## src/rtl/module_knob_emulator_if.sv

```systemverilog
// Step requests in; quadrature channel pair, busy, pending count and
// overflow status out.
interface module_knob_emulator_if #(
  parameter int CNT_W = 4
);
  logic                    pulse;
  logic                    direction;
  logic                    enable;
  logic                    rot_A;
  logic                    rot_B;
  logic                    busy;
  logic signed [CNT_W-1:0] pending;
  logic                    overflow;

  modport master (
    output pulse, direction, enable,
    input  rot_A, rot_B, busy, pending, overflow
  );

  modport slave (
    input  pulse, direction, enable,
    output rot_A, rot_B, busy, pending, overflow
  );
endinterface

```

## src/rtl/module_knob_emulator.sv

```systemverilog
// Quadrature rotary-encoder transmitter: turns buffered step requests into
// full four-phase detent cycles on rot_A/rot_B.
module module_knob_emulator #(
  parameter int PHASE_CYCLES = 4,
  parameter int CNT_W        = 4
) (
  input  logic                  qzt_clk,
  input  logic                  rst_n,
  module_knob_emulator_if.slave kif
);

  localparam int unsigned MAX_I = (32'd1 << (CNT_W - 32'sd1)) - 32'd1;
  localparam logic signed [CNT_W+1:0] MAX_S     = MAX_I[CNT_W+1:0];
  localparam logic signed [CNT_W+1:0] MIN_S     = -MAX_S;
  localparam logic signed [CNT_W+1:0] ONE_S     = {{(CNT_W+1){1'b0}}, 1'b1};
  localparam logic signed [CNT_W+1:0] NEG_ONE_S = {(CNT_W+2){1'b1}};
  localparam logic signed [CNT_W+1:0] ZERO_S    = {(CNT_W+2){1'b0}};
  localparam logic [15:0]             PH_LAST   = 16'(PHASE_CYCLES - 32'sd1);

  typedef enum logic [2:0] {
    IDLE = 3'd0,
    PH1  = 3'd1,
    PH2  = 3'd2,
    PH3  = 3'd3,
    PH4  = 3'd4
  } state_t;

  state_t                  state_r;
  logic [15:0]             timer_r;
  logic                    dir_r;
  logic [1:0]              ab_r;
  logic                    busy_r;
  logic signed [CNT_W-1:0] pending_r;
  logic                    overflow_r;

  logic                    timer_done_s;
  logic                    consume_s;
  logic                    ovf_s;
  logic signed [CNT_W+1:0] req_delta_s;
  logic signed [CNT_W+1:0] cons_delta_s;
  logic signed [CNT_W+1:0] pend_ext_s;
  logic signed [CNT_W+1:0] pend_next_s;

  // A,B pattern for a phase; dir=1 swaps the roles of the two channels
  function automatic logic [1:0] phase_pattern(input state_t st, input logic dir);
    case (st)
      PH1:     phase_pattern = dir ? 2'b01 : 2'b10;
      PH2:     phase_pattern = 2'b11;
      PH3:     phase_pattern = dir ? 2'b10 : 2'b01;
      default: phase_pattern = 2'b00;
    endcase
  endfunction

  // Request/consume arithmetic; saturation is judged on the combined result
  always_comb begin
    timer_done_s = (timer_r == 16'd0);
    consume_s    = kif.enable && (pending_r != '0) &&
                   ((state_r == IDLE) || ((state_r == PH4) && timer_done_s));
    if (kif.pulse) begin
      req_delta_s = kif.direction ? NEG_ONE_S : ONE_S;
    end else begin
      req_delta_s = ZERO_S;
    end
    if (consume_s) begin
      cons_delta_s = pending_r[CNT_W-1] ? NEG_ONE_S : ONE_S;
    end else begin
      cons_delta_s = ZERO_S;
    end
    pend_ext_s  = {{2{pending_r[CNT_W-1]}}, pending_r};
    pend_next_s = pend_ext_s + req_delta_s - cons_delta_s;
    ovf_s       = (pend_next_s > MAX_S) || (pend_next_s < MIN_S);
  end

  // Pending-step counter and one-cycle overflow flag
  always_ff @(posedge qzt_clk or negedge rst_n) begin
    if (!rst_n) begin
      pending_r  <= '0;
      overflow_r <= 1'b0;
    end else if (ovf_s) begin
      overflow_r <= 1'b1;
    end else begin
      pending_r  <= pend_next_s[CNT_W-1:0];
      overflow_r <= 1'b0;
    end
  end

  // Phase sequencer with registered channel outputs and busy flag
  always_ff @(posedge qzt_clk or negedge rst_n) begin
    if (!rst_n) begin
      state_r <= IDLE;
      timer_r <= 16'd0;
      dir_r   <= 1'b0;
      ab_r    <= 2'b00;
      busy_r  <= 1'b0;
    end else begin
      case (state_r)
        IDLE: begin
          if (consume_s) begin
            state_r <= PH1;
            dir_r   <= pending_r[CNT_W-1];
            timer_r <= PH_LAST;
            ab_r    <= phase_pattern(PH1, pending_r[CNT_W-1]);
            busy_r  <= 1'b1;
          end
        end
        PH1, PH2, PH3: begin
          if (timer_done_s) begin
            state_r <= state_t'(state_r + 3'd1);
            timer_r <= PH_LAST;
            ab_r    <= phase_pattern(state_t'(state_r + 3'd1), dir_r);
          end else begin
            timer_r <= timer_r - 16'd1;
          end
        end
        PH4: begin
          if (!timer_done_s) begin
            timer_r <= timer_r - 16'd1;
          end else if (consume_s) begin
            // Chain straight into the next detent with no idle gap
            state_r <= PH1;
            dir_r   <= pending_r[CNT_W-1];
            timer_r <= PH_LAST;
            ab_r    <= phase_pattern(PH1, pending_r[CNT_W-1]);
          end else begin
            state_r <= IDLE;
            ab_r    <= 2'b00;
            busy_r  <= 1'b0;
          end
        end
        default: begin
          state_r <= IDLE;
          timer_r <= 16'd0;
          ab_r    <= 2'b00;
          busy_r  <= 1'b0;
        end
      endcase
    end
  end

  assign kif.rot_A    = ab_r[1];
  assign kif.rot_B    = ab_r[0];
  assign kif.busy     = busy_r;
  assign kif.pending  = pending_r;
  assign kif.overflow = overflow_r;

endmodule
```

## src/flat_wrapper.sv

```systemverilog
// flat-port wrapper written by rule: the top's interface ports become plain ports
module module_knob_emulator_flat 
#(
  parameter int PHASE_CYCLES = 4,
  parameter int CNT_W        = 4
)
  (qzt_clk, rst_n, kif_pulse, kif_direction, kif_enable, kif_rot_A, kif_rot_B, kif_busy, kif_pending, kif_overflow);
  module_knob_emulator_if #(.CNT_W(CNT_W)) kif_i ();
  input  logic qzt_clk;
  input  logic rst_n;
  input wire logic [$bits(kif_i.pulse)-1:0] kif_pulse;
  input wire logic [$bits(kif_i.direction)-1:0] kif_direction;
  input wire logic [$bits(kif_i.enable)-1:0] kif_enable;
  output wire logic [$bits(kif_i.rot_A)-1:0] kif_rot_A;
  output wire logic [$bits(kif_i.rot_B)-1:0] kif_rot_B;
  output wire logic [$bits(kif_i.busy)-1:0] kif_busy;
  output wire logic [$bits(kif_i.pending)-1:0] kif_pending;
  output wire logic [$bits(kif_i.overflow)-1:0] kif_overflow;
  assign kif_i.pulse = kif_pulse;
  assign kif_i.direction = kif_direction;
  assign kif_i.enable = kif_enable;
  assign kif_rot_A = kif_i.rot_A;
  assign kif_rot_B = kif_i.rot_B;
  assign kif_busy = kif_i.busy;
  assign kif_pending = kif_i.pending;
  assign kif_overflow = kif_i.overflow;
  module_knob_emulator #(.PHASE_CYCLES(PHASE_CYCLES), .CNT_W(CNT_W)) u_core (.qzt_clk(qzt_clk), .rst_n(rst_n), .kif(kif_i));
endmodule
```

## config.mk

```make
export PLATFORM = asap7
export DESIGN_NAME = module_knob_emulator_flat
export DESIGN_NICKNAME = d
export VERILOG_FILES = /design/src/rtl/module_knob_emulator_if.sv /design/src/rtl/module_knob_emulator.sv /design/src/flat_wrapper.sv
export SDC_FILE = /design/constraint.sdc
export NUM_CORES = 1
export LEC_CHECK = 0
export BUFFER_PORTS_ARGS = -buffer_cell BUFx2_ASAP7_75t_R
export CAP_MARGIN = 20
export CORE_MARGIN = 1.2
export CORE_UTILIZATION = 45
export CORNER = TC
export CTS_BUF_LIST = BUFx4_ASAP7_75t_R
export DETAILED_ROUTE_END_ITERATION = 8
export PLACE_DENSITY = 0.76
export SLEW_MARGIN = 20
export SYNTH_ARGS = -nofsm -noshare
export SYNTH_HDL_FRONTEND = slang
export SYNTH_SLANG_ARGS = --single-unit
export TNS_END_PERCENT = 1
```

## constraint.sdc

```tcl
# times in ps, capacitances in fF
create_clock -name qzt_clk -period 960 [get_ports qzt_clk]
set_input_delay 0 -clock qzt_clk [delete_from_list [all_inputs] [get_ports qzt_clk]]
set_output_delay 0 -clock qzt_clk [all_outputs]
set_load 0.5 [all_outputs]
```

* Word-level counts from Yosys, hierarchy flattened
Index checks and enable logic that the tools add are counted.
** Storage, ports and cells
- Input port bits :: 5
- Register bits :: 28
** Operators by class
- Reductions and logical operators :: 13
- Eq/ne operators :: 11
- Mux-type cells :: 30
- Add/sub/neg operators :: 4
- Magnitude comparators :: 2
- Bitwise logic cells :: 1
** Operator list (count)
- $mux W16 :: 3
- $pmux W16 S3 :: 1
- $mux W6 :: 4
- $logic_not A16 Y1 :: 1
- $sub A16 B1 Y16 const B :: 1
- $mux W2 :: 7
- $eq A3 B2 Y1 const B :: 4
- $pmux W2 S3 :: 2
- $mux W3 :: 3
- $pmux W3 S3 :: 1
- $mux W1 :: 7
- $add A4 B6 Y6 :: 1
- $eq A3 B1 Y1 const B :: 2
- $gt A6 B4 Y1 const B :: 1
- $lt A6 B4 Y1 const B :: 1
- $ne A2 B1 Y1 const B :: 3
- $sub A6 B6 Y6 :: 1
- $reduce_and A4 Y1 :: 1
- $reduce_bool A4 Y1 :: 1
- $add A3 B1 Y3 const B :: 1
- $eq A3 B3 Y1 const B :: 1
- $logic_and A1 B1 Y1 :: 3
- $logic_not A3 Y1 :: 1
- $pmux W1 S3 :: 1
- 8 further kinds :: 9

* Depth between registers and ports, before layout
Gate-level depths: netlist of the first run.
- Depth in word-level cells :: 9
- Mapped depth :: 16
- Mapped depth without buffers :: 15

* Worst setup path before layout of the first run
No wires, ideal clock.
- Path type :: register -> register
- Start :: register u_core.timer_r[0]
- End :: register u_core.pending_r[2] (netlist: u_core.kif.pending[2])
- Clock period less this slack :: 601.0 ps
- Setup slack :: 359.0 ps
- Arrival time :: 573.0 ps
- Cell stages (with the launch flop) :: 17
- Path buffers :: 1
- Path through :: DFFASRHQNx1 AND5x2 AND4x1 BUFx6f AO21x2 AND2x2 NAND2x1 FAx1 INVx1 FAx1 INVx1 MAJx2 MAJx3 AO21x1 AO211x2 AO21x1 OAI21x1
** On the way
- Word-level cells in the longest chain between the ends :: 8
- Elaborated cells on any way between the ends :: 9
- Those cells by class :: add/sub: 1; order compare: 2; mux: 1; reduce/logical: 5
** RTL lines
- start, declared :: RTL line module_knob_emulator.sv:29 : logic [15:0] timer_r;
- start signal, assigned :: RTL line module_knob_emulator.sv:112 : timer_r <= timer_r - 16'd1;
- start signal, assigned :: RTL line module_knob_emulator.sv:117 : timer_r <= timer_r - 16'd1;
- $logic_not A16 Y1 (*) :: RTL line module_knob_emulator.sv:56 : timer_done_s = (timer_r == 16'd0);
- $logic_and A1 B1 Y1 (*) :: RTL line module_knob_emulator.sv:58 : ((state_r == IDLE) || ((state_r == PH4) && timer_done_s));
- $logic_or A1 B1 Y1 (*) :: RTL line module_knob_emulator.sv:58
- $logic_and A1 B1 Y1 (*) :: RTL line module_knob_emulator.sv:57 : consume_s = kif.enable && (pending_r != '0) &&
- $mux W6 (*) :: RTL line module_knob_emulator.sv:64 : if (consume_s) begin
- $sub A6 B6 Y6 (*) :: RTL line module_knob_emulator.sv:70 : pend_next_s = pend_ext_s + req_delta_s - cons_delta_s;
- $gt A6 B4 Y1 or $lt A6 B4 Y1 (tied branches) :: RTL line module_knob_emulator.sv:71 : ovf_s = (pend_next_s > MAX_S) || (pend_next_s < MIN_S);
- $logic_or A1 B1 Y1 :: RTL line module_knob_emulator.sv:71
- end signal, assigned :: RTL line module_knob_emulator.sv:82 : pending_r <= pend_next_s[CNT_W-1:0];
- end, declared :: RTL line module_knob_emulator.sv:33 : logic signed [CNT_W-1:0] pending_r;
Every way passes the cells marked *; elsewhere a longest branch is shown, timed or not.
A chain may end at the register's enable or synchronous reset.

* Final worst setup path of the first run
Same ends and word-level chain as after synthesis.

==> results of run 1 <==
sequential cells by signal (all words and copies together), names as in the netlist:
name,flops
u_core.timer_r,16
u_core.kif.pending,4
u_core.state_r,3
u_core.ab_r,2
u_core.dir_r,1
u_core.kif.busy,1
u_core.kif.overflow,1
layer usage:
layer / up-vias / global-route usage (%) / wire, µm
M1: 720 / - / -
M2: 1075 / 13.84 / 184
M3: 80 / 11.29 / 228
M4: 14 / 1.234 / 28
M5: 0 / 1.282 / 7
M6: 0 / 0 / 0
M7: - / 0 / 0
cell usage in the layout (no fill, tap or decap):
cell                     count
AOI22x1_ASAP7_75t_R          1
XNOR2x1_ASAP7_75t_R          2
BUFx2_ASAP7_75t_R           15
AND5x1_ASAP7_75t_R           1
OR2x2_ASAP7_75t_R            3
AND2x2_ASAP7_75t_R           8
DFFASRHQNx1_ASAP7_75t_R     28
AO221x1_ASAP7_75t_R          2
AO32x1_ASAP7_75t_R           1
MAJx3_ASAP7_75t_R            1
XNOR2x2_ASAP7_75t_R          8
AO21x1_ASAP7_75t_R          28
BUFx4_ASAP7_75t_R            3
NAND3x2_ASAP7_75t_R          1
OR3x1_ASAP7_75t_R            4
AO211x2_ASAP7_75t_R          1
MAJx2_ASAP7_75t_R            2
NAND2x1_ASAP7_75t_R          9
OA21x2_ASAP7_75t_R           8
AND5x2_ASAP7_75t_R           1
TIEHIx1_ASAP7_75t_R         28
NOR2x1_ASAP7_75t_R           6
AND2x6_ASAP7_75t_R           1
FAx1_ASAP7_75t_R             3
AOI211x1_ASAP7_75t_R         2
OAI21x1_ASAP7_75t_R          5
OA211x2_ASAP7_75t_R          2
INVx1_ASAP7_75t_R           27
AO21x2_ASAP7_75t_R           2
INVx3_ASAP7_75t_R            1
OR4x1_ASAP7_75t_R            1
AOI21x1_ASAP7_75t_R         12
NAND2x2_ASAP7_75t_R          1
AND3x1_ASAP7_75t_R          16
AND4x1_ASAP7_75t_R           3
AND4x2_ASAP7_75t_R           1
INVx2_ASAP7_75t_R            1
kinds of logic (layout without fill, tap and decap cells):
family | count (synthesis) | in the layout | synth area share, %
simple gates | 56 | 56 | 20.34
xor+xnor | 10 | 10 | 5.964
fa+ha+maj | 6 | 6 | 3.727
other cells | 1 | 28 | 0.1597
buf+inv | 33 | 47 | 6.124
compound gates | 64 | 64 | 24.92
flops | 28 | 28 | 38.76
final cells by class:
type / count / area share [%]
clock inverter: 1 / 0.2334
tap: 56 / 5.229
sequential: 28 / 33.99
clock buffer: 3 / 0.9804
inverter: 28 / 3.968
multi-input combinational: 136 / 48.18
timing repair buffer: 15 / 3.501
tie: 28 / 3.922
through the flow:
stage / setup WS, ps / total power, mW / instances
global route: 287.8 / 0.1265 / 295
detailed placement: 311.8 / 0.1047 / 288
floorplan: 359.0 / 0.09558 / 225
CTS: 316.0 / 0.1211 / 295
finish: 312.5 / 0.1212 / 295
global placement: 328.4 / 0.1040 / 288
worst min-delay path, stage by stage:
cell and delay, ps:
BUFx2_ASAP7_75t_R 18, XNOR2x2_ASAP7_75t_R 27, AOI211x1_ASAP7_75t_R 10, AO21x2_ASAP7_75t_R 20
worst max path at each step:
stage / cells past startpoint / from / endpoint / slack [ps]
6_report: 15 / u_core.timer_r[0]$_DFF_PN0_ / u_core.kif.pending[2]$_DFFE_PN0N_ / 313
5_1_grt: 15 / u_core.timer_r[0]$_DFF_PN0_ / u_core.kif.pending[1]$_DFFE_PN0N_ / 288
4_1_cts: 15 / u_core.timer_r[0]$_DFF_PN0_ / u_core.kif.pending[2]$_DFFE_PN0N_ / 316
3_3_place_gp: 15 / u_core.timer_r[0]$_DFF_PN0_ / u_core.kif.pending[1]$_DFFE_PN0N_ / 328
2_1_floorplan: 16 / u_core.timer_r[0]$_DFF_PN0_ / u_core.kif.pending[2]$_DFFE_PN0N_ / 359
3_5_place_dp: 15 / u_core.timer_r[0]$_DFF_PN0_ / u_core.kif.pending[1]$_DFFE_PN0N_ / 312
power by group through the flow:
stage	clock network, mW	logic (mW)	registers, mW
final	0.0167	0.0683	0.0363
after global routing	0.0181	0.0720	0.0364
after CTS	0.0170	0.0679	0.0363
after detailed placement	0	0.0675	0.0371
after global placement	0	0.0668	0.0372
after floorplan	0	0.0592	0.0364
==> results.txt, run 1 <==
The flow ran to the end, and the final reports show no timing, DRC or antenna violations. The die outline height came out at 10.20 µm. The tools report the initial DRC count as 25. The total negative slack for setup checks was 0 ps. The clock network burns 13.8% of the power.

Sorting the synthesized cells by area gives the leading types as DFFASRHQNx1_ASAP7_75t_R (39%), AO21x1_ASAP7_75t_R (8.9%), AND3x1_ASAP7_75t_R (5.1%). Final routed wire length divided by cell count: 1.519 µm. During I/O placement, the number of pins put on the boundary was 13. The tool flagged a number of max-cap violations equal to 0. For the worst setup skew after layout, the log shows 3.995 ps.

Counting distinct cell types in the post-synthesis netlist gives 36. The internal cell power is 0.06950 mW, and the worst voltage drop across the vdd grid is 1.082 mV. Together, buffers and inverters on the worst path number 2.

Setup violations remaining at the end of the flow were counted as 0. Number of clock buffers inserted by TritonCTS: 3. The worst hold path cell count was 4. Once layout is done, the placed cells without fillers occupy 31.23 µm². Number of clock sinks: 28.

The count of nets left with antenna violations once routing finished came out at 0. The synthesized design contains 28 register bits. Of the available clock period, the critical path in the final layout requires 67.45%. The routed layout has 1889 vias. Measured on the finished design, the core utilization comes to 53.50%. Of the total power, combinational logic draws 56.3%. The multi-input combinational cells in the finished layout cover a total of 15.05 µm².

Setup repair after global routing left no endpoint under its margin. The net switching share of the total power came out at 42.64%. Of the total power, registers draw 29.9%.

The final-report max-slew violation count was 0; the average cell area after synthesis was 0.1383 µm². After clock tree synthesis, the setup repair step added 0 buffers. The launching point of the worst reg2reg path was u_core.timer_r[0]$_DFF_PN0_. The tools report the via count of the first global-routing pass as 1780. Buffers placed on the I/O ports in this run total 12. After the last flow step, the layout net total stands at 248. Using the TritonRoute via totals, the vias-per-cell ratio works out to 6.403.

The worst setup path is launched from a register. The signal on the critical path passes through AND5x2 > AND4x1 > AO21x2 > AND2x2 > NAND2x1 > FAx1 > INVx1 > FAx1 > INVx1 > MAJx2 > MAJx3 > AO21x1 > AO211x2 > NAND2x1 > OAI21x1. TritonCTS built the clock tree.

Summed over all instances, the cell type with the most area after synthesis is DFFASRHQNx1_ASAP7_75t_R. The count of warnings emitted by yosys was 1; the die extent in x was 10.20 µm. The tools report the static leakage power as 24.44 nW. The tools report the clock insertion delay at the later pin of the skew report as 56 ps. The root buffer cell chosen for the clock tree is BUFx4_ASAP7_75t_R. Data arrives at the worst endpoint at 686 ps. The path class of the tightest hold or removal check is in -> reg.

Summed over all nets, the switching power comes to 0.05168 mW. The placed wire-length estimate is 331 µm. The cell area after placement is 30.63 µm², and the final critical-path required period is 647.5 ps. The maximum net fanout on the critical path works out to 9.

Power spread over the standard cell area amounts to 3881 nW/µm². After synthesis, flip-flops and latches occupy 38.76% of the total area. Number of detailed-route iterations in the first pass: 4.

The number of cells produced by synthesis was 198; the clock-pin slew of the registers on the worst-case setup and hold paths was 28 ps. The initial standard-cell utilization of the core was 46.90%. The run gives 0 as the post-cts sizing count. Among all stages on the critical path, the largest delay is contributed by FAx1_ASAP7_75t_R. The tools report the die area as 104.0 µm². The highest cell delay on the worst timing path is 89 ps, and the relative max-transition margin is 61.23%. The critical path required time was 999 ps; the area share of the leading cell type in the synthesized netlist was 38.76%.

The worst register-to-register path has a setup slack of 313 ps. The startpoint identified for the worst hold timing path is kif_pulse. The first global-routing pass estimated 778 µm of wire. For this block, the routed nets add up to 448 µm of wire. In the final layout, flip-flops and latches occupy 10.61 µm².

The commonest cells after synthesis are AO21x1_ASAP7_75t_R (28), DFFASRHQNx1_ASAP7_75t_R (28), INVx1_ASAP7_75t_R (27). The path with the worst hold slack has its endpoint at u_core.kif.pending[0]$_DFFE_PN0N_. At the end of routability-driven placement, the weighted congestion stood at 0.5300.

The tools report the worst hold margin as 1.056 ps. STA classifies the critical path endpoint as a register. The worst reg-to-reg path cell count was 15.

For this design, the CTS-stage hold fixing added 3 buffers. The leading register cell type out of synthesis was DFFASRHQNx1_ASAP7_75t_R. The tools report the capture instance of the worst register-to-register path as u_core.kif.pending[2]$_DFFE_PN0N_. After floorplanning, the core was sized to cover 58.38 µm². Derived from the worst setup path, the maximum achievable clock frequency is 1544 MHz. Global routing used 5.695% of the available tracks. The share of cells above drive strength 1 was 25.10%; the DRC violation count after routing was 0. Counting the fill cells in the layout gives 327.

The post-synthesis async set-or-reset flop share is 100.0%. The worst setup path is of the reg -> reg kind. The kind of cell adding the most delay to the critical path is simple AND/OR/NAND/NOR gates. For the total count of hold-check failures in the final report, the log shows 0.

Compared with the post-synthesis result, the final layout area differs by 14.06%. The synthesized netlist occupies a cell area of 27.38 µm². Entering global routing, the biggest net connects 29 pins. The slew at the pin with the worst max-slew slack was 124.1 ps. For the number of levels the H-tree was split into, the log shows 1. The clock passes through at most 2 buffers. The floorplan has 28 rows. Diode insertion count for antenna repair: 0. The run gives 0 as the total global routing overflow.
(Power assumes the default switching activity.)
==> run 2: changes to the inputs <==
==> constraint.sdc (replaced) <==
# times in ps, capacitances in fF
create_clock -name qzt_clk -period 600 [get_ports qzt_clk]
set_input_delay 0 -clock qzt_clk [delete_from_list [all_inputs] [get_ports qzt_clk]]
set_output_delay 0 -clock qzt_clk [all_outputs]
set_load 0.5 [all_outputs]
==> run 2 against run 1 <==
Effect of this change:
- cell count increased by 4.4%
- sequential cell count unchanged
- clock skew increased by 0.71 ps
- first-iteration DRC count increased by 44%
- non-clock buffer count increased by 13
- wire length increased by 2.5%
- fmax increased by 13%
- power increased by 64%
==> results.txt, run 2 (synthesized netlist as in run 1, its figures left out) <==
The run finished with clean final reports. The tools report the total negative slack for setup checks as 0 ps (unchanged). The launching point of the worst reg2reg path is u_core.timer_r[12]$_DFF_PN0_. The worst register-to-register path ends at u_core.kif.pending[2]$_DFFE_PN0N_. The run gives 177 µm (-3.8%) as the length of routed wiring on M2. The tools report the post-CTS setup repair buffer count as 0 (unchanged).

The tools report the final wirelength as 459 µm (+2.5%). The logs give 244 µm (+7.0%) for the total length of routed M3 wires and 803 µm (+3.2%) for the wire length of the first global-routing pass. The clock-pin slew of the registers on the worst-case setup and hold paths is 32 ps (+3 ps).

The count of maximum capacitance violations is 0 (unchanged), and the final-report max-slew violation count is 0 (unchanged). The worst voltage drop across the vdd grid was 1.522 mV (+41%). The achievable clock frequency came out at 1742 MHz (+13%). The filler cell count in the final layout was 316 (-3.4%); the part of the cycle the worst path needs was 95.65% (+28 points). The run gives 2 (unchanged) as the number of buffers on the longest clock path. The element type at the critical path end was a register. The post-cts sizing count was 0 (unchanged).

The worst setup path is launched from a register. The logs give 0 (unchanged) for the number of setup violations in the final report and 36 (+44%) for the initial DRC count. The die extent in x was 10.20 µm (unchanged). The worst hold path terminates at u_core.kif.pending[0]$_DFFE_PN0N_. The number of levels the H-tree was split into was 1 (unchanged).

The via count of the first global-routing pass is 1872 (+5.2%), and the worst setup skew after layout is 4.706 ps (+0.7111 ps). The internal cell power is 0.1154 mW (+66%), and the maximum number of pins on one net before global-route repair is 29 (unchanged). The switching power of the nets is 0.08281 mW (+60%). Die outline height: 10.20 µm (unchanged). The tools report the residual antenna-violating net count after detailed routing as 0 (unchanged).

The worst hold path begins at kif_pulse. Setup slack of the worst register-to-register path: 26 ps (-286 ps). The maximum net fanout on the critical path was 5 (-4); the sum of M4 wire segment lengths after detailed routing was 29 µm (+3.6%). The logs give 15.06 µm² (about the same) for the area taken by multi-input logic gates and 28 (unchanged) for the row count. The tools report the utilization after layout as 55.47% (+2.0 points).

Clock insertion delay at the later pin of the skew report: 56 ps (about the same). The placed wire-length estimate was 358.8 µm (+8.4%); the worst reg-to-reg path cell count was 15 (unchanged). The run gives 638 ps (-361 ps) as the critical path required time. The vias per cell was 6.279 (-1.9%); the relative max-transition margin was 59.74% (-1.5 points). The cts-stage hold buffer count is 3 (unchanged), and the die area is 104.0 µm² (unchanged). The cell area power density was 6121 nW/µm² (+58%).

The final critical-path required period was 573.9 ps (-73.58 ps). The flip-flop count of the largest register, all copies and words added was 16 (unchanged); the diode insertion count for antenna repair was 0 (unchanged). The tools report the detailed-route via count as 1934 (+2.4%). Startpoint-to-endpoint class of the critical path: reg -> reg. The initial standard-cell utilization of the core is 46.90% (unchanged). The clock group share of total power is 13.7% (about the same). The type of the worst min-delay path was in -> reg. For the cell area after placement, the log shows 31.78 µm² (+3.8%). The sequential share of power is 27.0% (-2.9 points). The slew at the pin with the worst max-slew slack was 128.8 ps (+4.777 ps); the total count of hold-check failures in the final report was 0 (unchanged).

u_core.timer_r holds more flip-flops than any other register. The cell sitting at the root of the clock tree is a BUFx4_ASAP7_75t_R. The port buffer count works out to 12 (unchanged). The run gives 0.5487 (+3.5%) as the global placer's final weighted congestion. Setup repair after global routing left no endpoint under its margin.

Growth of design area from synthesis to finish: 18.27%. TritonCTS built the clock tree. The number of clock sinks came out at 28 (unchanged). The number of clock buffers inserted by TritonCTS is 3 (unchanged), and the total global routing overflow is 0 (unchanged). The run gives 261 (+5.2%) as the layout net count.

The number of detailed-route iterations in the first pass is 3 (-1), and the core box area is 58.38 µm² (unchanged). The run gives 0 (unchanged) as the DRC violation count after routing. The post-route standard cell area excluding fillers was 32.38 µm² (+3.7%); the all-layer global routing usage was 5.875% (+0.18 points). The library cells used most frequently in the layout, excluding fill and tap cells, are DFFASRHQNx1_ASAP7_75t_R (28), TIEHIx1_ASAP7_75t_R (28), INVx1_ASAP7_75t_R (27), AO21x1_ASAP7_75t_R (27), AND3x1_ASAP7_75t_R (16). The run gives 26.75 nW (+9.4%) as the static leakage power. The net switching share of the total power is 41.78% (-0.86 points). Data arrival at the endpoint of the critical path: 612 ps (-74 ps). The share of cells above drive strength 1 came out at 29.37% (+4.3 points). The worst hold path cell count came out at 4 (unchanged). Final routed wire length divided by cell count: 1.490 µm (-1.9%). The tools report the part of the total power dissipated in combinational logic as 59.4% (+3.1 points). The footprint of the flip-flops and latches was 10.61 µm² (unchanged); the I/O pin total was 13 (unchanged).
run 2: power by group through the flow:
stage                     clock network [mW]  logic, mW  registers [mW]
after floorplan                            0     0.0952          0.0582
after global placement                     0      0.116          0.0550
after detailed placement                   0      0.118          0.0550
after CTS                             0.0275      0.118          0.0536
after global routing                  0.0290      0.124          0.0538
final                                 0.0271      0.118          0.0535
run 2: area by class of cell:
cell class	count	share of cell area (%)
multi-input cells	136	46.51
flip-flops and latches	28	32.78
repair buffers	28	6.889
well taps	56	5.043
inverters	28	3.827
tie cells	28	3.782
clock buffers	3	0.9455
clock inverters	1	0.2251
run 2: layer usage:
layer / track usage, % / vias to the layer above / part of all wire, %
M3: 12.83 / 88 / 53
M4: 0.9156 / 8 / 6.3
M1: - / 745 / -
M5: 1.654 / 0 / 1.7
M6: 0 / 0 / 0
M7: 0 / - / 0
M2: 12.90 / 1093 / 39
run 2: per-stage QoR:
step	hold WS (ps)	std cells	total power [mW]	worst slack, ps
finish	0.7050	308	0.1982	26.09
global route	2.961	308	0.2067	2.717
CTS	1.237	308	0.1992	25.43
detailed placement	25.78	301	0.1727	28.18
global placement	24.45	301	0.1713	34.54
floorplan	-21.16	225	0.1534	5.350
run 2: how the worst max path moves through the flow:
stage | from | endpoint | slack (ps)
floorplan | u_core.timer_r[0]$_DFF_PN0_ | u_core.kif.pending[2]$_DFFE_PN0N_ | 5
global placement | u_core.timer_r[2]$_DFF_PN0_ | u_core.kif.pending[1]$_DFFE_PN0N_ | 35
detailed placement | u_core.timer_r[12]$_DFF_PN0_ | u_core.kif.pending[1]$_DFFE_PN0N_ | 28
CTS | u_core.timer_r[12]$_DFF_PN0_ | u_core.kif.pending[2]$_DFFE_PN0N_ | 25
global route | u_core.timer_r[12]$_DFF_PN0_ | u_core.kif.pending[2]$_DFFE_PN0N_ | 3
finish | u_core.timer_r[12]$_DFF_PN0_ | u_core.kif.pending[2]$_DFFE_PN0N_ | 26
run 2: critical path, cell delays in order (launching register included):
cell and delay (ps):
DFFASRHQNx1_ASAP7_75t_R 74, AND4x2_ASAP7_75t_R 46, AND5x1_ASAP7_75t_R 46, AO21x2_ASAP7_75t_R 26, AND2x2_ASAP7_75t_R 26, NAND2x1_ASAP7_75t_R 17
FAx1_ASAP7_75t_R 79, INVx1_ASAP7_75t_R 26, FAx1_ASAP7_75t_R 34, INVx1_ASAP7_75t_R 17, MAJx2_ASAP7_75t_R 32, MAJx3_ASAP7_75t_R 32
AO21x2_ASAP7_75t_R 34, AO211x2_ASAP7_75t_R 33, AO21x1_ASAP7_75t_R 26, OAI21x1_ASAP7_75t_R 8
==> run 3: changes to the inputs <==
--- a/config.mk
+++ b/config.mk
@@ -12,7 +12,7 @@
 export CORNER = TC
 export CTS_BUF_LIST = BUFx4_ASAP7_75t_R
 export DETAILED_ROUTE_END_ITERATION = 8
-export PLACE_DENSITY = 0.76
+export PLACE_DENSITY_LB_ADDON = 0.1
 export SLEW_MARGIN = 20
 export SYNTH_ARGS = -nofsm -noshare
 export SYNTH_HDL_FRONTEND = slang
==> run 3 against run 2 <==
Effect of this change:
- setup slack improved by 23 ps
- clock skew fell by 0.96 ps
- worst hold slack improved by 3.9 ps
- sequential power barely moved
- fmax rose by 4.2%
- sequential share of layout area fell by 0.23 points
- wire length rose by 0.87%
- sequential cell count did not move
- critical path depth did not move
- clock power barely moved
- core utilization rose by 0.40 points
- power rose by 1.7%
==> results.txt, run 3 (synthesized netlist as in run 1, its figures left out) <==
The number of buffers on the longest clock path was 2 (unchanged). The run gives 56 ps (about the same) as the clock insertion delay at the later pin of the skew report. The initial standard-cell utilization of the core was 46.90% (unchanged). The vias per cell was 6.106 (-2.8%); the residual antenna-violating net count after detailed routing was 0 (unchanged). The worst voltage drop across the vdd grid came out at 1.729 mV (+14%). For the count of maximum capacitance violations, the log shows 0 (unchanged). STA classifies the critical path startpoint as a register. The die outline height was 10.20 µm (unchanged). The clock-pin slew of the registers on the worst-case setup and hold paths works out to 31 ps (about the same). The DRC violation count after routing is 0 (unchanged), and the worst reg-to-reg path cell count is 15 (unchanged). Largest register by flop count: u_core.timer_r. The run gives 60.23% (+0.49 points) as the relative max-transition margin. For the filler cell count in the final layout, the log shows 332 (+5.1%).

The layer flagged by global routing as most heavily used is M2. By startpoint and endpoint, the worst setup path is classified as reg -> reg. The total count of hold-check failures in the final report was 0 (unchanged); the flip-flop count of the largest register, all copies and words added was 16 (unchanged). The I/O pin total was 13 (unchanged); the setup slack of the worst register-to-register path was 49 ps (+23 ps). The number of levels the H-tree was split into was 1 (unchanged); the maximum net fanout on the critical path was 6 (+1). The final critical-path required period is 551.0 ps (-22.90 ps). For the layout net count, the log shows 264 (+1.1%).

The wire length of the first global-routing pass is 801 µm (-0.25%), and the number of setup violations in the final report is 0 (unchanged). Final-report max-slew violation count: 0 (unchanged). Setup repair after global routing left no endpoint under its margin. The worst hold margin was 4.607 ps (+3.902 ps). The logs give 13.62% (+0.72 points) for the global routing usage on M2 and 0.5409 (-1.4%) for the global placer's final weighted congestion. The share of cells above drive strength 1 works out to 30.20% (+0.83 points). The growth of design area from synthesis to finish came out at 19.12%. The number of clock buffers inserted by TritonCTS is 3 (unchanged), and the area taken by multi-input logic gates is 15.06 µm² (unchanged). The logs give 38 (+5.6%) for the initial DRC count and 55.87% (+0.40 points) for the utilization after layout.

The maximum number of pins on one net before global-route repair was 29 (unchanged); the diode insertion count for antenna repair was 0 (unchanged). The logs give 3 (unchanged) for the number of detailed-route iterations in the first pass and 360.5 µm (+0.47%) for the placed wire-length estimate. The achievable clock frequency is 1815 MHz (+4.2%). The tree is rooted in a BUFx4_ASAP7_75t_R.

The critical path required time was 638 ps (about the same). The footprint of the flip-flops and latches is 10.61 µm² (unchanged). For the global-route M3 utilization, the log shows 12.52% (-0.31 points). The part of the cycle the worst path needs is 91.84% (-3.8 points). The tools report the number of clock sinks as 28 (unchanged). The total global routing overflow is 0 (unchanged). The slew at the pin with the worst max-slew slack is 127.3 ps (-1.569 ps). The tools report the die area as 104.0 µm² (unchanged).

The run gives 0 ps (unchanged) as the total negative slack for setup checks. The detailed-route via count was 1899 (-1.8%); the via count of the first global-routing pass was 1791 (-4.3%). The type of the worst min-delay path was in -> async.

The cell area power density is 6182 nW/µm² (+1.0%). TritonCTS built the clock tree. The most critical setup path has its startpoint at u_core.timer_r[2]$_DFF_PN0_. The die extent in x is 10.20 µm (unchanged), and the all-layer global routing usage is 5.958% (+0.083 points). The port buffer count came out at 12 (unchanged).

The flow ran to the end, and the final reports show no timing, DRC or antenna violations. Post-cts sizing count: 0 (unchanged). The final routed wire length divided by cell count came out at 1.489 µm (-0.10%). The tools report the data arrival at the endpoint of the critical path as 589 ps (-23 ps). In the layout the commonest cells are DFFASRHQNx1_ASAP7_75t_R (28), TIEHIx1_ASAP7_75t_R (28), INVx1_ASAP7_75t_R (27), AO21x1_ASAP7_75t_R (27). For the row count, the log shows 28 (unchanged). The static leakage power is 27.00 nW (+0.94%).

The launching point of the worst reg2reg path was u_core.timer_r[2]$_DFF_PN0_. Element type at the critical path end: a register. The tools report the final wirelength as 463 µm (+0.87%).

The core box area was 58.38 µm² (unchanged); the M4 demand-to-capacity share in global routing was 1.314% (+0.40 points). For the worst setup skew after layout, the log shows 3.743 ps (-0.9622 ps).
## run 3: cell types whose count changed in the layout (fill, tap and decap cells not counted)
cell and change:
BUFx2_ASAP7_75t_R +1, INVx3_ASAP7_75t_R -1, BUFx3_ASAP7_75t_R +2, INVx2_ASAP7_75t_R +1
## run 3: final timing paths
kind | end
worst max-delay path | u_core.kif.pending[1]$_DFFE_PN0N_
worst min-delay path | u_core.timer_r[3]$_DFF_PN0_
worst max register to register | u_core.kif.pending[1]$_DFFE_PN0N_
worst min register to register | u_core.timer_r[15]$_DFF_PN0_
max in group asynchronous | u_core.kif.pending[2]$_DFFE_PN0N_
min in group qzt_clk | u_core.kif.pending[0]$_DFFE_PN0N_
## run 3: final cells by class
class	count	share of cell area, %
tap	56	5.007
multi-input combinational	136	46.18
clock buffer	3	0.9388
timing repair buffer	31	7.599
tie	28	3.755
clock inverter	1	0.1788
inverter	28	3.800
sequential	28	32.54
## run 3: report_power, final
part / switching (mW) / total, mW / internal [mW]
combinational: 0.0640 / 0.121 / 0.0572
clock: 0.0172 / 0.0268 / 0.00962
sequential: 0.00279 / 0.0536 / 0.0509
total: 0.0840 / 0.202 / 0.118
## run 3: metal layers
metal / routed length [µm] / vias to the layer above
M7: 0 / -
M6: 0 / 0
M5: 7 / 0
M4: 25 / 8
M3: 243 / 61
M2: 187 / 1079
M1: - / 751
## run 3: per-stage QoR
step / total power [mW] / area, µm² / setup WS (ps) / std cells
floorplan: 0.1534 / 28.58 / 5.350 / 225
global placement: 0.1723 / 31.78 / 28.66 / 301
detailed placement: 0.1736 / 31.78 / 23.33 / 301
CTS: 0.2000 / 32.44 / 24.80 / 309
global route: 0.2110 / 32.62 / 24.26 / 311
finish: 0.2016 / 32.62 / 48.99 / 311
## run 3: repair_timing
item	in CTS	in global routing
setup buffers	0	2
hold buffers	4	0
endpoints found under the setup margin	0	2
endpoints found under the hold margin	29	0
## run 3: critical path, cell delays in order, from the launching register on
cell and delay [ps]:
DFFASRHQNx1_ASAP7_75t_R 74, AND5x2_ASAP7_75t_R 52, AND4x1_ASAP7_75t_R 39, AO21x2_ASAP7_75t_R 24
AND2x2_ASAP7_75t_R 26, NAND2x1_ASAP7_75t_R 16, INVx1_ASAP7_75t_R 18, FAx1_ASAP7_75t_R 68
INVx1_ASAP7_75t_R 27, AND2x2_ASAP7_75t_R 27, AOI211x1_ASAP7_75t_R 11, AO221x1_ASAP7_75t_R 37
XNOR2x1_ASAP7_75t_R 32, AO211x2_ASAP7_75t_R 41, NAND2x1_ASAP7_75t_R 20, AOI21x1_ASAP7_75t_R 16
